### config.mk
export PLATFORM = ihp-sg13g2
export DESIGN_NAME = rst_seq_ctrl
export DESIGN_NICKNAME = d
export VERILOG_FILES = /design/src/rtl/rst_seq_pkg.sv /design/src/rtl/rst_seq_timer.sv /design/src/rtl/rst_seq_ctrl.sv
export SDC_FILE = /design/constraint.sdc
export NUM_CORES = 1
export LEC_CHECK = 0
export BUFFER_PORTS_ARGS = -buffer_cell sg13g2_buf_2
export CORE_ASPECT_RATIO = 1.2
export CORE_MARGIN = 22
export CORE_UTILIZATION = 33
export CTS_BUF_LIST = sg13g2_buf_4 sg13g2_buf_8
export DETAILED_ROUTE_END_ITERATION = 6
export GPL_ROUTABILITY_DRIVEN = 0
export HOLD_SLACK_MARGIN = 0.08
export PLACE_DENSITY = 0.6
export RECOVER_POWER = 50
export SYNTH_ARGS = -nofsm -noshare
export SYNTH_HDL_FRONTEND = slang
export SYNTH_SLANG_ARGS = --single-unit
### constraint.sdc
create_clock -name clk_100 -period 3.15 [get_ports clk_100]
set_input_delay 0.63 -clock clk_100 [delete_from_list [all_inputs] [get_ports clk_100]]
set_output_delay 0.63 -clock clk_100 [all_outputs]
set_load 0.02 [all_outputs]
### src/rtl/rst_seq_pkg.sv
// Shared types and defaults for the clk_100 reset sequencer.
package rst_seq_pkg;

  typedef enum logic [2:0] {HOLD, WAIT, GAP, RUN, FAIL, FAULT} state_e;

  localparam int NSTAGE_DEF      = 3;
  localparam int HOLD_CYC_DEF    = 100;
  localparam int GAP_CYC_DEF     = 16;
  localparam int TIMEOUT_CYC_DEF = 1_000_000;
  localparam int MAX_RETRY_DEF   = 3;
  localparam int SEC_CYC_DEF     = 100_000_000;
  localparam int TIMER_W         = 32;

  // Width of a stage index; never narrower than one bit.
  function automatic int stage_w(input int n);
    return (n > 1) ? $clog2(n) : 1;
  endfunction

endpackage

### src/rtl/rst_seq_timer.sv
// Loadable up-counter with synchronous clear and a terminal-count compare.
// Holds at the terminal value (or all-ones) instead of wrapping.
module rst_seq_timer #(
  parameter int W = 32
) (
  input  logic         clk_100,
  input  logic         rst_n,
  input  logic         clr,
  input  logic         load,
  input  logic [W-1:0] load_val,
  input  logic [W-1:0] term,
  output logic [W-1:0] cnt,
  output logic         hit
);

  assign hit = (cnt == term);

  always_ff @(posedge clk_100) begin
    if (!rst_n) begin
      cnt <= '0;
    end else if (clr) begin
      cnt <= '0;
    end else if (load) begin
      cnt <= load_val;
    end else if (!hit && (cnt != '1)) begin
      cnt <= cnt + W'(1);
    end
  end

endmodule

### src/rtl/rst_seq_ctrl.sv
// Staged reset sequencer: holds all subsystem resets, then releases them in
// index order, gated by each stage's done flag, with timeout and retry.
// Optional periodic restart in RUN is enabled by defining RST_SEQ_PERIODIC_EN.
module rst_seq_ctrl
  import rst_seq_pkg::*;
#(
  parameter int NSTAGE      = NSTAGE_DEF,
  parameter int HOLD_CYC    = HOLD_CYC_DEF,
  parameter int GAP_CYC     = GAP_CYC_DEF,
  parameter int TIMEOUT_CYC = TIMEOUT_CYC_DEF,
  parameter int MAX_RETRY   = MAX_RETRY_DEF,
  parameter int SEC_CYC     = SEC_CYC_DEF
) (
  input  logic                       clk_100,
  input  logic                       rst_n,
  input  logic                       soft_req,
  input  logic [1:0]                 mode,
  input  logic [NSTAGE-1:0]          stage_done,
  output logic [NSTAGE-1:0]          rst_out_n,
  output logic                       busy,
  output logic                       all_ready,
  output logic                       timeout_err,
  output logic [stage_w(NSTAGE)-1:0] fail_stage,
  output logic [1:0]                 retry_cnt
);

  localparam int SW = stage_w(NSTAGE);
  localparam logic [SW-1:0] LAST = SW'(NSTAGE - 1);

  state_e              state, state_nx;
  logic [SW-1:0]       k, k_nx;
  logic [NSTAGE-1:0]   rst_nx;
  logic                terr_nx;
  logic [SW-1:0]       fs_nx;
  logic [1:0]          rc_nx;
  logic                tmr_clr, tmr_hit, per_force;
  logic [TIMER_W-1:0]  tmr_term, unused_tmr_cnt;

  function automatic logic [SW-1:0] lowest_zero(input logic [NSTAGE-1:0] v);
    logic [SW-1:0] idx;
    idx = '0;
    for (int i = NSTAGE - 1; i >= 0; i--) begin
      if (!v[i]) idx = SW'(i);
    end
    return idx;
  endfunction

  function automatic logic [1:0] bump(input logic [1:0] c);
    return (c == 2'b11) ? c : c + 2'd1;
  endfunction

  always_comb begin
    tmr_term = '1;
    case (state)
      HOLD:    tmr_term = TIMER_W'(HOLD_CYC - 1);
      WAIT:    tmr_term = TIMER_W'(TIMEOUT_CYC - 1);
      GAP:     tmr_term = TIMER_W'(GAP_CYC - 1);
      default: tmr_term = '1;
    endcase
  end

  // Timer restarts on every state entry, including a soft restart from HOLD.
  assign tmr_clr = soft_req || (state_nx != state);

  rst_seq_timer #(.W(TIMER_W)) u_state_tmr (
    .clk_100  (clk_100),
    .rst_n    (rst_n),
    .clr      (tmr_clr),
    .load     (1'b0),
    .load_val ('0),
    .term     (tmr_term),
    .cnt      (unused_tmr_cnt),
    .hit      (tmr_hit)
  );

`ifdef RST_SEQ_PERIODIC_EN
  logic [TIMER_W-1:0] per_term, unused_per_cnt;
  logic               per_hit;

  // Interval is latched on RUN entry so mode changes only apply next time.
  always_ff @(posedge clk_100) begin
    if (!rst_n) begin
      per_term <= '0;
    end else if ((state_nx == RUN) && (state != RUN)) begin
      per_term <= TIMER_W'((3 + int'(mode)) * SEC_CYC - 1);
    end
  end

  rst_seq_timer #(.W(TIMER_W)) u_per_tmr (
    .clk_100  (clk_100),
    .rst_n    (rst_n),
    .clr      (state != RUN),
    .load     (1'b0),
    .load_val ('0),
    .term     (per_term),
    .cnt      (unused_per_cnt),
    .hit      (per_hit)
  );

  assign per_force = (state == RUN) && per_hit;
`else
  logic unused_cfg;
  assign unused_cfg = ^{mode, TIMER_W'(SEC_CYC)};
  assign per_force  = 1'b0;
`endif

  always_comb begin
    state_nx = state;
    k_nx     = k;
    rst_nx   = rst_out_n;
    terr_nx  = timeout_err;
    fs_nx    = fail_stage;
    rc_nx    = retry_cnt;
    if (soft_req) begin
      state_nx = HOLD;
      k_nx     = '0;
      rst_nx   = '0;
      terr_nx  = 1'b0;
      rc_nx    = '0;
    end else begin
      case (state)
        HOLD: begin
          rst_nx = '0;
          if (tmr_hit) begin
            state_nx  = WAIT;
            k_nx      = '0;
            rst_nx[0] = 1'b1;
          end
        end
        WAIT: begin
          if (stage_done[k]) begin
            state_nx = (k == LAST) ? RUN : GAP;
          end else if (tmr_hit) begin
            state_nx = FAIL;
            terr_nx  = 1'b1;
            fs_nx    = k;
            rc_nx    = bump(retry_cnt);
          end
        end
        GAP: begin
          if (tmr_hit) begin
            state_nx     = WAIT;
            k_nx         = k + SW'(1);
            rst_nx[k_nx] = 1'b1;
          end
        end
        RUN: begin
          if (!(&stage_done)) begin
            state_nx = FAIL;
            terr_nx  = 1'b1;
            fs_nx    = lowest_zero(stage_done);
            rc_nx    = bump(retry_cnt);
          end else if (per_force) begin
            state_nx = HOLD;
            k_nx     = '0;
            rst_nx   = '0;
            rc_nx    = '0;
          end
        end
        FAIL: begin
          rst_nx   = '0;
          state_nx = (32'(retry_cnt) < MAX_RETRY) ? HOLD : FAULT;
        end
        FAULT: begin
          rst_nx = '0;
        end
        default: begin
          state_nx = HOLD;
          rst_nx   = '0;
        end
      endcase
    end
  end

  always_ff @(posedge clk_100) begin
    if (!rst_n) begin
      state       <= HOLD;
      k           <= '0;
      rst_out_n   <= '0;
      timeout_err <= 1'b0;
      fail_stage  <= '0;
      retry_cnt   <= '0;
    end else begin
      state       <= state_nx;
      k           <= k_nx;
      rst_out_n   <= rst_nx;
      timeout_err <= terr_nx;
      fail_stage  <= fs_nx;
      retry_cnt   <= rc_nx;
    end
  end

  assign busy      = (state != RUN);
  assign all_ready = (state == RUN);

endmodule

Yosys cells after proc, flatten, opt, wreduce, memory -nomap -nowiden
Cells that the tools add are included.
{ "totals": {"out_inout_bits": 10, "elab_cells": 85, "reg_bits": 45} }
{ "classes": {"eq_ne": 16, "addsub": 3, "n_mux": 35, "n_lt_le_gt_ge": 4, "n_reduce_logical": 16, "bitwise": 4} }
{ "ops": {"columns": ["op", "count"], "rows": [
  ["case mux 32 bit (3 select lines)", 1],
  ["adder 32 x 1 -> 32 bit, second input constant", 1],
  ["equality test 32 bit", 1],
  ["!= test 32 bit, second input constant", 1],
  ["2-to-1 mux 2 bit", 12],
  ["2-to-1 mux 3 bit", 7],
  ["case mux 3 bit (5 select lines)", 1],
  ["case mux 2 bit (2 select lines)", 3],
  ["case mux 3 bit (3 select lines)", 1],
  ["OR reduction 2 bit", 4],
  ["2-to-1 mux 1 bit", 7],
  ["equality test 3 x 2 -> 1 bit, second input constant", 2],
  ["equality test 3 bit, second input constant", 2],
  ["< comparator 2 x 3 -> 1 bit, second input constant", 2],
  ["!= test 2 x 1 -> 1 bit, second input constant", 3],
  ["AND reduction 3 bit", 2],
  ["AND reduction 5 bit", 1],
  ["adder 2 x 1 -> 2 bit, second input constant", 2],
  ["equality test 2 bit, second input constant", 2],
  ["!= test 2 bit, second input constant", 2],
  ["AND reduction 4 bit", 1],
  ["nonzero test 2 bit", 2],
  ["equality test 3 x 1 -> 1 bit, second input constant", 1],
  ["logical NOT 3 bit", 1],
  ["other kinds (13)", 16]
]} }

Depth between registers and ports, before layout
Gate-level depths: netlist of the first run.
{ "logic_depth": {"word_depth": 10, "mapped_depth": 10, "mapped_depth_nobuf": 7} }

Hierarchy
A second synthesis of the first run with hierarchy kept.
{ "unflattened": {"cells_unflattened": 407, "hier_area_um2": 5876.5} }
{ "modules_own_cells": {"columns": ["mod", "n_inst", "cells_per_inst", "seq_area_each_um2", "area_per_inst_um2"], "rows": [
  ["rst_seq_timer", 1, 306, 1567.6, 4470.4],
  ["rst_seq_ctrl", 1, 101, 636.9, 1406.1]
]} }

Worst setup path after synthesis of the first run
No wires, ideal clock.
{ "synth_timing": {"kind": "register -> output", "start": "register state[1]", "end": "output port all_ready", "t_arrival_ns": 0.931, "t_required_ns": 2.520, "slack_ns": 1.589, "path_stages_with_launch": 5, "cell_sequence": "dfrbpq_1 -> buf_1 -> buf_1 -> nand3_1 -> inv_1"} }
{ "synth_via": {"elab_chain_len": 1} }
{ "synth_rtl": {"columns": ["element", "line", "source"], "rows": [
  ["from (decl)", "rst_seq_ctrl.sv:30", "state_e state, state_nx;"],
  ["from (signal assigned)", "rst_seq_ctrl.sv:184", "state <= state_nx;"],
  ["equality test 3 x 2 -> 1 bit", "rst_seq_ctrl.sv:194", "assign all_ready = (state == RUN);"],
  ["to (decl)", "rst_seq_ctrl.sv:21", "output logic all_ready,"]
]} }
Every way passes these cells.

Worst setup path in the final report of the first run
{ "layout_timing": {"start": "register u_state_tmr.cnt[20]", "end": "register u_state_tmr.cnt[29]"} }
{ "layout_via": {"elab_chain_len": 8, "elab_cells_between_ends": 13, "cone_classes": "add/sub: 1; eq/ne: 3; mux: 5; reduce/logical: 4"} }
{ "layout_rtl": {"columns": ["element", "line", "source"], "rows": [
  ["from (decl)", "rst_seq_timer.sv:12", "output logic [W-1:0] cnt,"],
  ["from (signal assigned)", "rst_seq_timer.sv:24", "cnt <= load_val;"],
  ["from (signal assigned)", "rst_seq_timer.sv:26", "cnt <= cnt + W'(1);"],
  ["equality test 32 bit", "rst_seq_timer.sv:16", "assign hit = (cnt == term);"],
  ["2-to-1 mux 3 bit", "rst_seq_ctrl.sv:133", "end else if (tmr_hit) begin"],
  ["2-to-1 mux 3 bit", "rst_seq_ctrl.sv:131", "if (stage_done[k]) begin"],
  ["case mux 3 bit (5 select lines)", "rst_seq_ctrl.sv:121", "case (state)"],
  ["2-to-1 mux 3 bit", "rst_seq_ctrl.sv:114", "if (soft_req) begin"],
  ["!= test 3 bit", "rst_seq_ctrl.sv:63", "assign tmr_clr = soft_req || (state_nx != state);"],
  ["logical OR 1 bit", "rst_seq_ctrl.sv:63", null],
  ["OR reduction 2 bit (no source line)", null, null]
]} }
Several ways; a longest one is shown, not always the timed one.
A chain may end at the register's enable or synchronous reset.

==> results of run 1 <==
[layout make-up]
type / count / area, um^2
Fill cell: 858 / 8250
Sequential cell: 45 / 2200
Multi-Input combinational cell: 221 / 2160
Tie cell: 45 / 327
Timing Repair Buffer: 24 / 183
Clock buffer: 9 / 131
Inverter: 15 / 81.6
Clock inverter: 3 / 16.3
[sequential cells by signal (all words and copies together), names as in the netlist]
| name | cells |
|---|---|
| fail_stage | 2 |
| k | 2 |
| state | 3 |
| retry_cnt | 2 |
| timeout_err | 1 |
| rst_out_n | 3 |
| u_state_tmr.cnt | 32 |
[Yosys cell counts (5+ instances only)]
master / number / area share
sg13g2_nor2_1: 46 / 0.073
sg13g2_dfrbpq_1: 45 / 0.48
sg13g2_nand2_1: 26 / 0.041
sg13g2_a21oi_1: 19 / 0.038
sg13g2_nand3_1: 18 / 0.036
sg13g2_xor2_1: 18 / 0.057
sg13g2_inv_1: 15 / 0.018
sg13g2_nand4_1: 11 / 0.026
sg13g2_nor4_1: 11 / 0.026
sg13g2_o21ai_1: 11 / 0.022
sg13g2_xnor2_1: 11 / 0.035
sg13g2_nor2b_1: 8 / 0.016
sg13g2_nor3_1: 7 / 0.014
sg13g2_a22oi_1: 6 / 0.014
sg13g2_and2_1: 6 / 0.012
sg13g2_buf_1: 5 / 0.0080
[layer usage]
layer   vias up  global-route usage
Metal1     1134                   -
Metal4        0            0.000365
Metal2      909               0.109
Metal5        -                   0
Metal3       44              0.0597
[per-stage QoR]
step | power, mW | std cells | hold WS (ns) | instance area [um^2]
6_report | 1.03 | 362 | 0.287 | 5100
4_1_cts | 1.04 | 362 | 0.290 | 5130
3_3_place_gp | 0.803 | 350 | 0.275 | 4990
5_1_grt | 1.07 | 362 | 0.321 | 5100
2_1_floorplan | 0.797 | 336 | 0.292 | 4870
3_5_place_dp | 0.803 | 350 | 0.275 | 4990
[critical path, cell delays in order, from the launching register on]
cell	delay (ns)
sg13g2_dfrbpq_1	0.26
sg13g2_nand4_1	0.26
sg13g2_nor4_1	0.38
sg13g2_a22oi_1	0.18
sg13g2_or3_1	0.26
sg13g2_a221oi_1	0.16
sg13g2_nand3b_1	0.17
sg13g2_buf_1	0.20
sg13g2_buf_1	0.20
sg13g2_nor2_1	0.07
[power groups by stage]
| stage | clock, mW | sequential, mW | combinational (mW) |
|---|---|---|---|
| final | 0.236 | 0.772 | 0.0213 |
| after CTS | 0.248 | 0.772 | 0.0206 |
| after global routing | 0.273 | 0.770 | 0.0248 |
| after detailed placement | 0 | 0.783 | 0.0206 |
| after floorplan | 0 | 0.782 | 0.0149 |
| after global placement | 0 | 0.783 | 0.0205 |
[worst paths after layout]
| check | start | end | slack [ns] | cells past startpoint |
|---|---|---|---|---|
| setup / recovery | u_state_tmr.cnt[20] | u_state_tmr.cnt[29] | 0.87 | 9 |
| hold / removal | rst_out_n[1] | rst_out_n[1] | 0.29 | 2 |
| setup reg to reg | u_state_tmr.cnt[20] | u_state_tmr.cnt[29] | 0.87 | 9 |
| hold reg to reg | rst_out_n[1] | rst_out_n[1] | 0.29 | 2 |
[cell families after synthesis]
logic type / share of synthesized area
simple gates: 0.301
compound gates: 0.0801
mux: 0.00399
other cells: 0.00159
buf+inv: 0.0371
xor+xnor: 0.0925
flops: 0.484
==> impl_metrics.py, run 1 <==
metrics = {
    "status": {
        "outcome": "finished, final reports clean",
    },
    "yosys": {
        "synth_area_um2": 4550,
        "flip_flop_and_latch_count_after_synthesis": 45,
        "synth.lib_cells_used.distinct": 31,
        "yosysWarningCount": 1,
        "syn_avg_cell_area_um2": 15.6,
        "synthCells": 292,
        "ys_seq_area_frac": 0.484,
        "dominantRegCellSynth": "sg13g2_dfrbpq_1",
    },
    "route": {
        "route.metal4.wl_um": 180,
        "first_pass_iters": 4,
        "drt_drc_violations_left": 0,
        "dr.max_layer_used": "Metal4",
        "wl_metal3_um": 3130,
        "detail-route-antenna-nets": 0,
        "wl_metal2_um": 3970,
        "route.detailed.vias_per_inst": 5.77,
        "first_iter_violations": 112,
        "drt-wirelength-per-cell_um": 20.1,
        "postRouteWirelength_um": 7290,
        "detailroute.via_count": 2087,
    },
    "global_route": {
        "first_global_vias": 2018,
        "track_usage": 0.0405,
        "antenna_violations_before_repair": 0,
        "global_route_wire_length_before_repair_um": 12000,
        "gr-total-overflow": 0,
        "largest_net_degree_at_the_start_of_global_routing": 9,
    },
    "clocking": {
        "cts-buffers-inserted": 9,
        "clkLatencyLatePin_ns": 0.23,
        "root_buffer": "sg13g2_buf_4",
        "clock_sink_count": 45,
        "max-clock-path-buffers": 2,
        "post_cts_resize_count": 0,
        "path_clk_slew_ns": 0.05,
        "cts.htree.levels": 3,
        "cts-hold-fix-buffers": 0,
        "cts_tree": "done",
        "post-cts-setup-buffer-count": 0,
    },
    "timing": {
        "finalSetupTns_ns": 0,
        "finalHoldViolations": 0,
        "skew_ns": 0.00643,
        "rsz0062_at_grt": "no",
        "slew_headroom": 0.841,
        "drv_fanout": 0,
        "drv_slew": 0,
        "worstMarginPinSlew_ns": 0.399,
        "share_of_the_clock_period_used_by_the_worst_path_after_layout": 0.723,
        "maxClockFrequency_ghz": 0.439,
        "final.min_clock_period_ns": 2.28,
        "setup_viol": 0,
        "final.setup.worst_slack_ns": 0.872,
    },
    "run": {
        "max_cap_violations": 0,
    },
    "setup_path": {
        "critPathCaptureType": "flop",
        "start_kind": "flop",
        "worstPathArrival_ns": 2.39,
        "cp_data_required_time_ns": 3.27,
        "worst-path-max-fanout": 8,
        "worstSetupPathType": "flop to flop",
    },
    "placed_design": {
        "dpl_worst_slack_ns": 0.966,
        "dpl.hpwl_um": 5540,
        "port_buffers": 15,
    },
    "final_layout": {
        "diodes": 0,
        "finalCoreUtilization": 0.382,
        "design.final.nets": 369,
        "layout-area-overhead-vs-synth_pct": 12.1,
        "most-common-layout-cells": "sg13g2_nor2_1 (46), sg13g2_dfrbpq_1 (45), sg13g2_tiehi (45)",
        "final_common_cell": "sg13g2_nor2_1",
        "share_of_final_layout_standard_cells_stronger_than_drive_strength_1": 0.0414,
    },
    "power": {
        "irDropWorstVdd_mv": 1.65,
        "netSwitchingFraction": 0.140,
        "power.combinational.fraction": 0.021,
        "power.internal_mw": 0.885,
        "leakagePower_nw": 528,
        "seq_power_share": 0.750,
        "clock_power_share": 0.229,
        "p_switching_mw": 0.144,
        "power_density_nw_per_um2": 202,
    },
    "floorplan": {
        "fp.dieArea_um2": 26100,
        "floorplan.core_area_um2": 13400,
        "ios": 18,
        "placementRows": 33,
        "well_tap_count": 0,
        "die-height_um": 173,
        "floorplan.die.width_um": 151,
        "floorplan.initialDensity": 0.341,
    },
    "worst_hold_path": {
        "hold_path.class": "flop to flop",
    },
}
Note: power is estimated with default switching activity, not from simulation.
==> run 2: changes to the inputs <==
==> constraint.sdc (replaced) <==
create_clock -name clk_100 -period 2.19 [get_ports clk_100]
set_input_delay 0.438 -clock clk_100 [delete_from_list [all_inputs] [get_ports clk_100]]
set_output_delay 0.438 -clock clk_100 [all_outputs]
set_load 0.02 [all_outputs]
==> run 2 against run 1 <==
Register-to-register slack worse by 0.55 ns. Wire length shrank 0.77%. Worst hold slack hardly changed. Largest cell class unchanged.
==> impl_metrics.py, run 2 (synthesized netlist as in run 1, its figures left out) <==
metrics = {
    "final_layout": {
        "finalCoreUtilization": 0.387,
        "share_of_final_layout_standard_cells_stronger_than_drive_strength_1": 0.0461,
        "layout-area-overhead-vs-synth_pct": 13.4,
        "final_common_cell": "sg13g2_nor2_1",
        "nFillCells": 892,
        "diodes": 0,
        "largest_register_ffs": 32,
        "top_regs": "u_state_tmr.cnt: 32 flops, rst_out_n: 3 flops, state: 3 flops",
        "design.final.nets": 376,
        "most-common-layout-cells": "sg13g2_nor2_1 (46), sg13g2_dfrbpq_1 (45), sg13g2_tiehi (45)",
        "registers.top_by_ff_count": "u_state_tmr.cnt",
    },
    "timing": {
        "finalHoldViolations": 0,
        "maxClockFrequency_ghz": 0.536,
        "setup_viol": 0,
        "worstMarginPinSlew_ns": 0.387,
        "drv_slew": 0,
        "finalSetupTns_ns": 0,
        "rsz0062_at_grt": "no",
        "skew_ns": 0.0100,
        "share_of_the_clock_period_used_by_the_worst_path_after_layout": 0.852,
        "slew_headroom": 0.846,
        "final.min_clock_period_ns": 1.87,
        "drv_fanout": 0,
    },
    "setup_path": {
        "slowest_stage": "sg13g2_nor4_2",
        "critical_path.startpoint": "u_state_tmr.cnt[25]",
        "worst-path-max-fanout": 8,
        "worstPathArrival_ns": 1.98,
        "critPathCaptureType": "flop",
        "start_kind": "flop",
        "worstSetupPathType": "flop to flop",
        "timing.rr.start": "u_state_tmr.cnt[25]",
        "cp_slowest_stage_delay_ns": 0.28,
        "cp_data_required_time_ns": 2.30,
        "worstPathBufferInverterCount": 2,
        "cp_top_family": "simple AND/OR/NAND/NOR gates",
        "cp_cell_sequence": "nand3_1 -> nor4_2 -> a22oi_1 -> or3_1 -> a221oi_1 -> nand3b_1 -> buf_1 -> buf_2 -> nor2_1",
    },
    "global_route": {
        "gr-total-overflow": 0,
        "first_global_vias": 2064,
        "largest_net_degree_at_the_start_of_global_routing": 9,
        "track_usage": 0.0401,
        "antenna_violations_before_repair": 0,
        "global_route_wire_length_before_repair_um": 12100,
    },
    "route": {
        "postRouteWirelength_um": 7230,
        "detail-route-antenna-nets": 0,
        "drt-wirelength-per-cell_um": 19.6,
        "first_iter_violations": 108,
        "drt_drc_violations_left": 0,
        "detailroute.via_count": 2063,
        "route.detailed.vias_per_inst": 5.59,
        "first_pass_iters": 4,
    },
    "floorplan": {
        "die-height_um": 173,
        "floorplan.initialDensity": 0.341,
        "well_tap_count": 0,
        "floorplan.core_area_um2": 13400,
        "floorplan.die.width_um": 151,
        "fp.dieArea_um2": 26100,
        "ios": 18,
        "placementRows": 33,
    },
    "power": {
        "seq_power_share": 0.751,
        "p_switching_mw": 0.206,
        "power.combinational.fraction": 0.022,
        "power_density_nw_per_um2": 287,
        "power.internal_mw": 1.27,
        "leakagePower_nw": 516,
        "netSwitchingFraction": 0.139,
        "clock_power_share": 0.228,
        "irDropWorstVdd_mv": 6.02,
    },
    "clocking": {
        "cts-buffers-inserted": 9,
        "post_cts_resize_count": 0,
        "cts-hold-fix-buffers": 0,
        "clock_sink_count": 45,
        "max-clock-path-buffers": 2,
        "clkLatencyLatePin_ns": 0.23,
        "root_buffer": "sg13g2_buf_4",
        "cts.htree.levels": 3,
        "post-cts-setup-buffer-count": 0,
        "cts_tree": "done",
        "path_clk_slew_ns": 0.05,
    },
    "worst_hold_path": {
        "hold_path.class": "flop to flop",
        "hold_path.startpoint": "rst_out_n[2]",
    },
    "placed_design": {
        "dpl.hpwl_um": 5610,
        "port_buffers": 15,
    },
    "status": {
        "outcome": "finished, final reports clean",
    },
    "run": {
        "max_cap_violations": 0,
    },
}
-- run 2: area by class of cell --
cell class                      instances  area [um^2]  share of cell area
Clock buffer                            9          131              0.0253
Clock inverter                          3         16.3             0.00316
Multi-Input combinational cell        221         2160               0.419
Tie cell                               45          327              0.0633
Inverter                               15         81.6              0.0158
Sequential cell                        45         2200               0.427
Timing Repair Buffer                   31          238              0.0460
-- run 2: layer usage --
metal / global-route usage / routed length (um) / up-vias
Metal1: - / - / 1142
Metal2: 0.109 / 4110 / 891
Metal3: 0.0591 / 2990 / 30
Metal4: 0 / 140 / 0
Metal5: 0 / 0 / -
-- run 2: path summary, 6_finish.rpt --
| path | to | slack (ns) | depth (start not counted) |
|---|---|---|---|
| max | u_state_tmr.cnt[12] | 0.32 | 9 |
| min reg2reg | rst_out_n[2] | 0.29 | 2 |
| max reg2reg | u_state_tmr.cnt[12] | 0.32 | 9 |
| min | rst_out_n[2] | 0.29 | 2 |
-- run 2: worst register-to-register path: cells and delay by family (launching register included) --
family / cells / stage delay (ns)
simple gates: 5 / 0.90
flops: 1 / 0.23
compound gates: 2 / 0.30
buf+inv: 2 / 0.35
-- run 2: through the flow --
step | cell area (um^2) | power [mW] | hold slack (ns) | cells | setup WS, ns
finish | 5160 | 1.48 | 0.286 | 369 | 0.324
global route | 5160 | 1.53 | 0.308 | 369 | 0.135
CTS | 5190 | 1.50 | 0.290 | 369 | 0.322
detailed placement | 5050 | 1.16 | 0.276 | 357 | 0.342
global placement | 5050 | 1.16 | 0.275 | 357 | 0.371
floorplan | 4870 | 1.15 | 0.292 | 336 | 0.674
-- run 2: power groups by stage --
stage	Clock [mW]	Combinational, mW	Sequential (mW)
2_1_floorplan	0	0.0215	1.13
3_5_place_dp	0	0.0315	1.13
6_report	0.337	0.0319	1.11
3_3_place_gp	0	0.0314	1.13
5_1_grt	0.390	0.0369	1.11
4_1_cts	0.356	0.0316	1.11
==> run 3: changes to the inputs <==
--- a/config.mk
+++ b/config.mk
@@ -9,9 +9,9 @@
 export CORE_ASPECT_RATIO = 1.2
 export CORE_MARGIN = 22
 export CORE_UTILIZATION = 33
-export CTS_BUF_LIST = sg13g2_buf_4 sg13g2_buf_8
 export DETAILED_ROUTE_END_ITERATION = 6
 export GPL_ROUTABILITY_DRIVEN = 0
+export GPL_TIMING_DRIVEN = 0
 export HOLD_SLACK_MARGIN = 0.08
 export PLACE_DENSITY = 0.6
 export RECOVER_POWER = 50
==> run 3 against run 2 <==
Wire length up 5.2%. Flip-flop and latch count unchanged. Via count decreased by 0.92%. Core utilization increased by 0.16 points. Final area increased by 0.42%. Global-route usage up 0.19 points. Sequential share of layout area shrank 0.18 points. Setup slack lost 0.18 ns. Worst hold slack lost 0.00066 ns. Critical endpoint is now fail_stage[1]. Largest cell class unchanged. Largest power group unchanged.
==> impl_metrics.py, run 3 (synthesized netlist as in run 1, its figures left out) <==
metrics = {
    "floorplan": {
        "placementRows": 33,
        "fp.dieArea_um2": 26100,
        "ios": 18,
        "floorplan.core_area_um2": 13400,
        "well_tap_count": 0,
        "die-height_um": 173,
        "floorplan.initialDensity": 0.341,
        "floorplan.die.width_um": 151,
    },
    "timing": {
        "share_of_the_clock_period_used_by_the_worst_path_after_layout": 0.933,
        "setup_viol": 0,
        "worstMarginPinSlew_ns": 0.386,
        "skew_ns": 0.00615,
        "drv_fanout": 0,
        "final.setup.worst_slack_ns": 0.146,
        "finalHoldViolations": 0,
        "finalSetupTns_ns": 0,
        "slew_headroom": 0.846,
        "maxClockFrequency_ghz": 0.489,
        "rsz0062_at_grt": "no",
        "final.min_clock_period_ns": 2.04,
        "drv_slew": 0,
    },
    "route": {
        "postRouteWirelength_um": 7610,
        "detail-route-antenna-nets": 0,
        "first_pass_iters": 4,
        "first_iter_violations": 103,
        "detailroute.via_count": 2044,
        "drt_drc_violations_left": 0,
        "drt-wirelength-per-cell_um": 20.6,
        "route.detailed.vias_per_inst": 5.52,
    },
    "final_layout": {
        "final_common_cell": "sg13g2_nor2_1",
        "finalCoreUtilization": 0.388,
        "share_of_final_layout_standard_cells_stronger_than_drive_strength_1": 0.0514,
        "top_regs": "u_state_tmr.cnt: 32 flops, rst_out_n: 3 flops, state: 3 flops",
        "most-common-layout-cells": "sg13g2_nor2_1 (46), sg13g2_dfrbpq_1 (45), sg13g2_tiehi (45)",
        "layout-area-overhead-vs-synth_pct": 13.9,
        "design.final.nets": 377,
        "largest_register_ffs": 32,
        "diodes": 0,
        "registers.top_by_ff_count": "u_state_tmr.cnt",
    },
    "clocking": {
        "cts-buffers-inserted": 9,
        "cts.htree.levels": 3,
        "path_clk_slew_ns": 0.05,
        "max-clock-path-buffers": 2,
        "clkLatencyLatePin_ns": 0.24,
        "clock_sink_count": 45,
        "cts-hold-fix-buffers": 0,
        "post_cts_resize_count": 0,
        "post-cts-setup-buffer-count": 0,
        "root_buffer": "sg13g2_buf_4",
        "cts_tree": "done",
    },
    "placed_design": {
        "dpl.hpwl_um": 5770,
        "dpl_worst_slack_ns": 0.185,
        "port_buffers": 15,
    },
    "power": {
        "power_density_nw_per_um2": 287,
        "irDropWorstVdd_mv": 2.61,
        "leakagePower_nw": 520,
    },
    "global_route": {
        "gr-total-overflow": 0,
        "track_usage": 0.0421,
        "antenna_violations_before_repair": 0,
        "global_route_wire_length_before_repair_um": 12500,
        "largest_net_degree_at_the_start_of_global_routing": 9,
        "first_global_vias": 2089,
    },
    "worst_hold_path": {
        "hold_path.class": "flop to flop",
    },
    "setup_path": {
        "start_kind": "flop",
        "worstPathBufferInverterCount": 2,
        "worst-path-max-fanout": 8,
        "cp_data_required_time_ns": 2.30,
        "worstSetupPathType": "flop to flop",
        "cp_top_family": "simple AND/OR/NAND/NOR gates",
        "critPathCaptureType": "flop",
        "cp_slowest_stage_delay_ns": 0.34,
        "worstPathArrival_ns": 2.16,
        "cp_cell_sequence": "nand4_1 -> nor4_2 -> a22oi_1 -> or3_1 -> buf_4 -> buf_1 -> o21ai_1 -> a21oi_1 -> nor2_1",
        "slowest_stage": "sg13g2_o21ai_1",
    },
    "run": {
        "max_cap_violations": 0,
    },
    "status": {
        "outcome": "finished, final reports clean",
    },
}
-- run 3: cell count changes in the layout (fill, tap and decap cells not counted) --
cell,change
sg13g2_buf_4,+1
sg13g2_nor3_2,+1
sg13g2_nor3_1,-1
-- run 3: metal layers --
metal   vias to the layer above  global-route usage  wire (um)
Metal1                     1151                   -          -
Metal2                      879               0.115       4420
Metal3                       14              0.0609       3110
Metal4                        0            0.000183         75
Metal5                        -                   0          0
-- run 3: cell type report --
class | instances | area (um^2)
inverter | 15 | 81.6
fill | 869 | 8170
clock buffer | 9 | 131
buffer | 10 | 83.5
timing repair buffer | 22 | 169
sequential | 45 | 2200
clock inverter | 3 | 16.3
multi-input combinational | 221 | 2170
tie | 45 | 327
-- run 3: final timing paths --
kind / startpoint / end / slack [ns] / cells after the start
min: rst_out_n[1] / rst_out_n[1] / 0.29 / 2
min reg2reg: rst_out_n[1] / rst_out_n[1] / 0.29 / 2
max: u_state_tmr.cnt[20] / fail_stage[1] / 0.15 / 9
max reg2reg: u_state_tmr.cnt[20] / fail_stage[1] / 0.15 / 9
-- run 3: through the flow --
step                std cells  instance area [um^2]  power [mW]  hold WS [ns]
floorplan                 336                  4870        1.15         0.292
global placement          351                  5010        1.16         0.279
detailed placement        358                  5060        1.16         0.279
CTS                       370                  5210        1.50         0.293
global route              370                  5180        1.54         0.309
finish                    370                  5180        1.49         0.286
-- run 3: tightest hold or removal path: cells and delay by family, from the launching register on --
family | cells | cell delay [ns]
flip-flops | 1 | 0.18
AND/OR/NAND/NOR | 1 | 0.03
AO/OA/AOI/OAI | 1 | 0.04
-- run 3: where the power goes --
| part | internal, mW | total [mW] | switching, mW |
|---|---|---|---|
| Combinational | 0.00894 | 0.0321 | 0.0231 |
| Sequential | 1.11 | 1.11 | 0.00118 |
| Clock | 0.155 | 0.343 | 0.187 |
| Total | 1.27 | 1.49 | 0.212 |
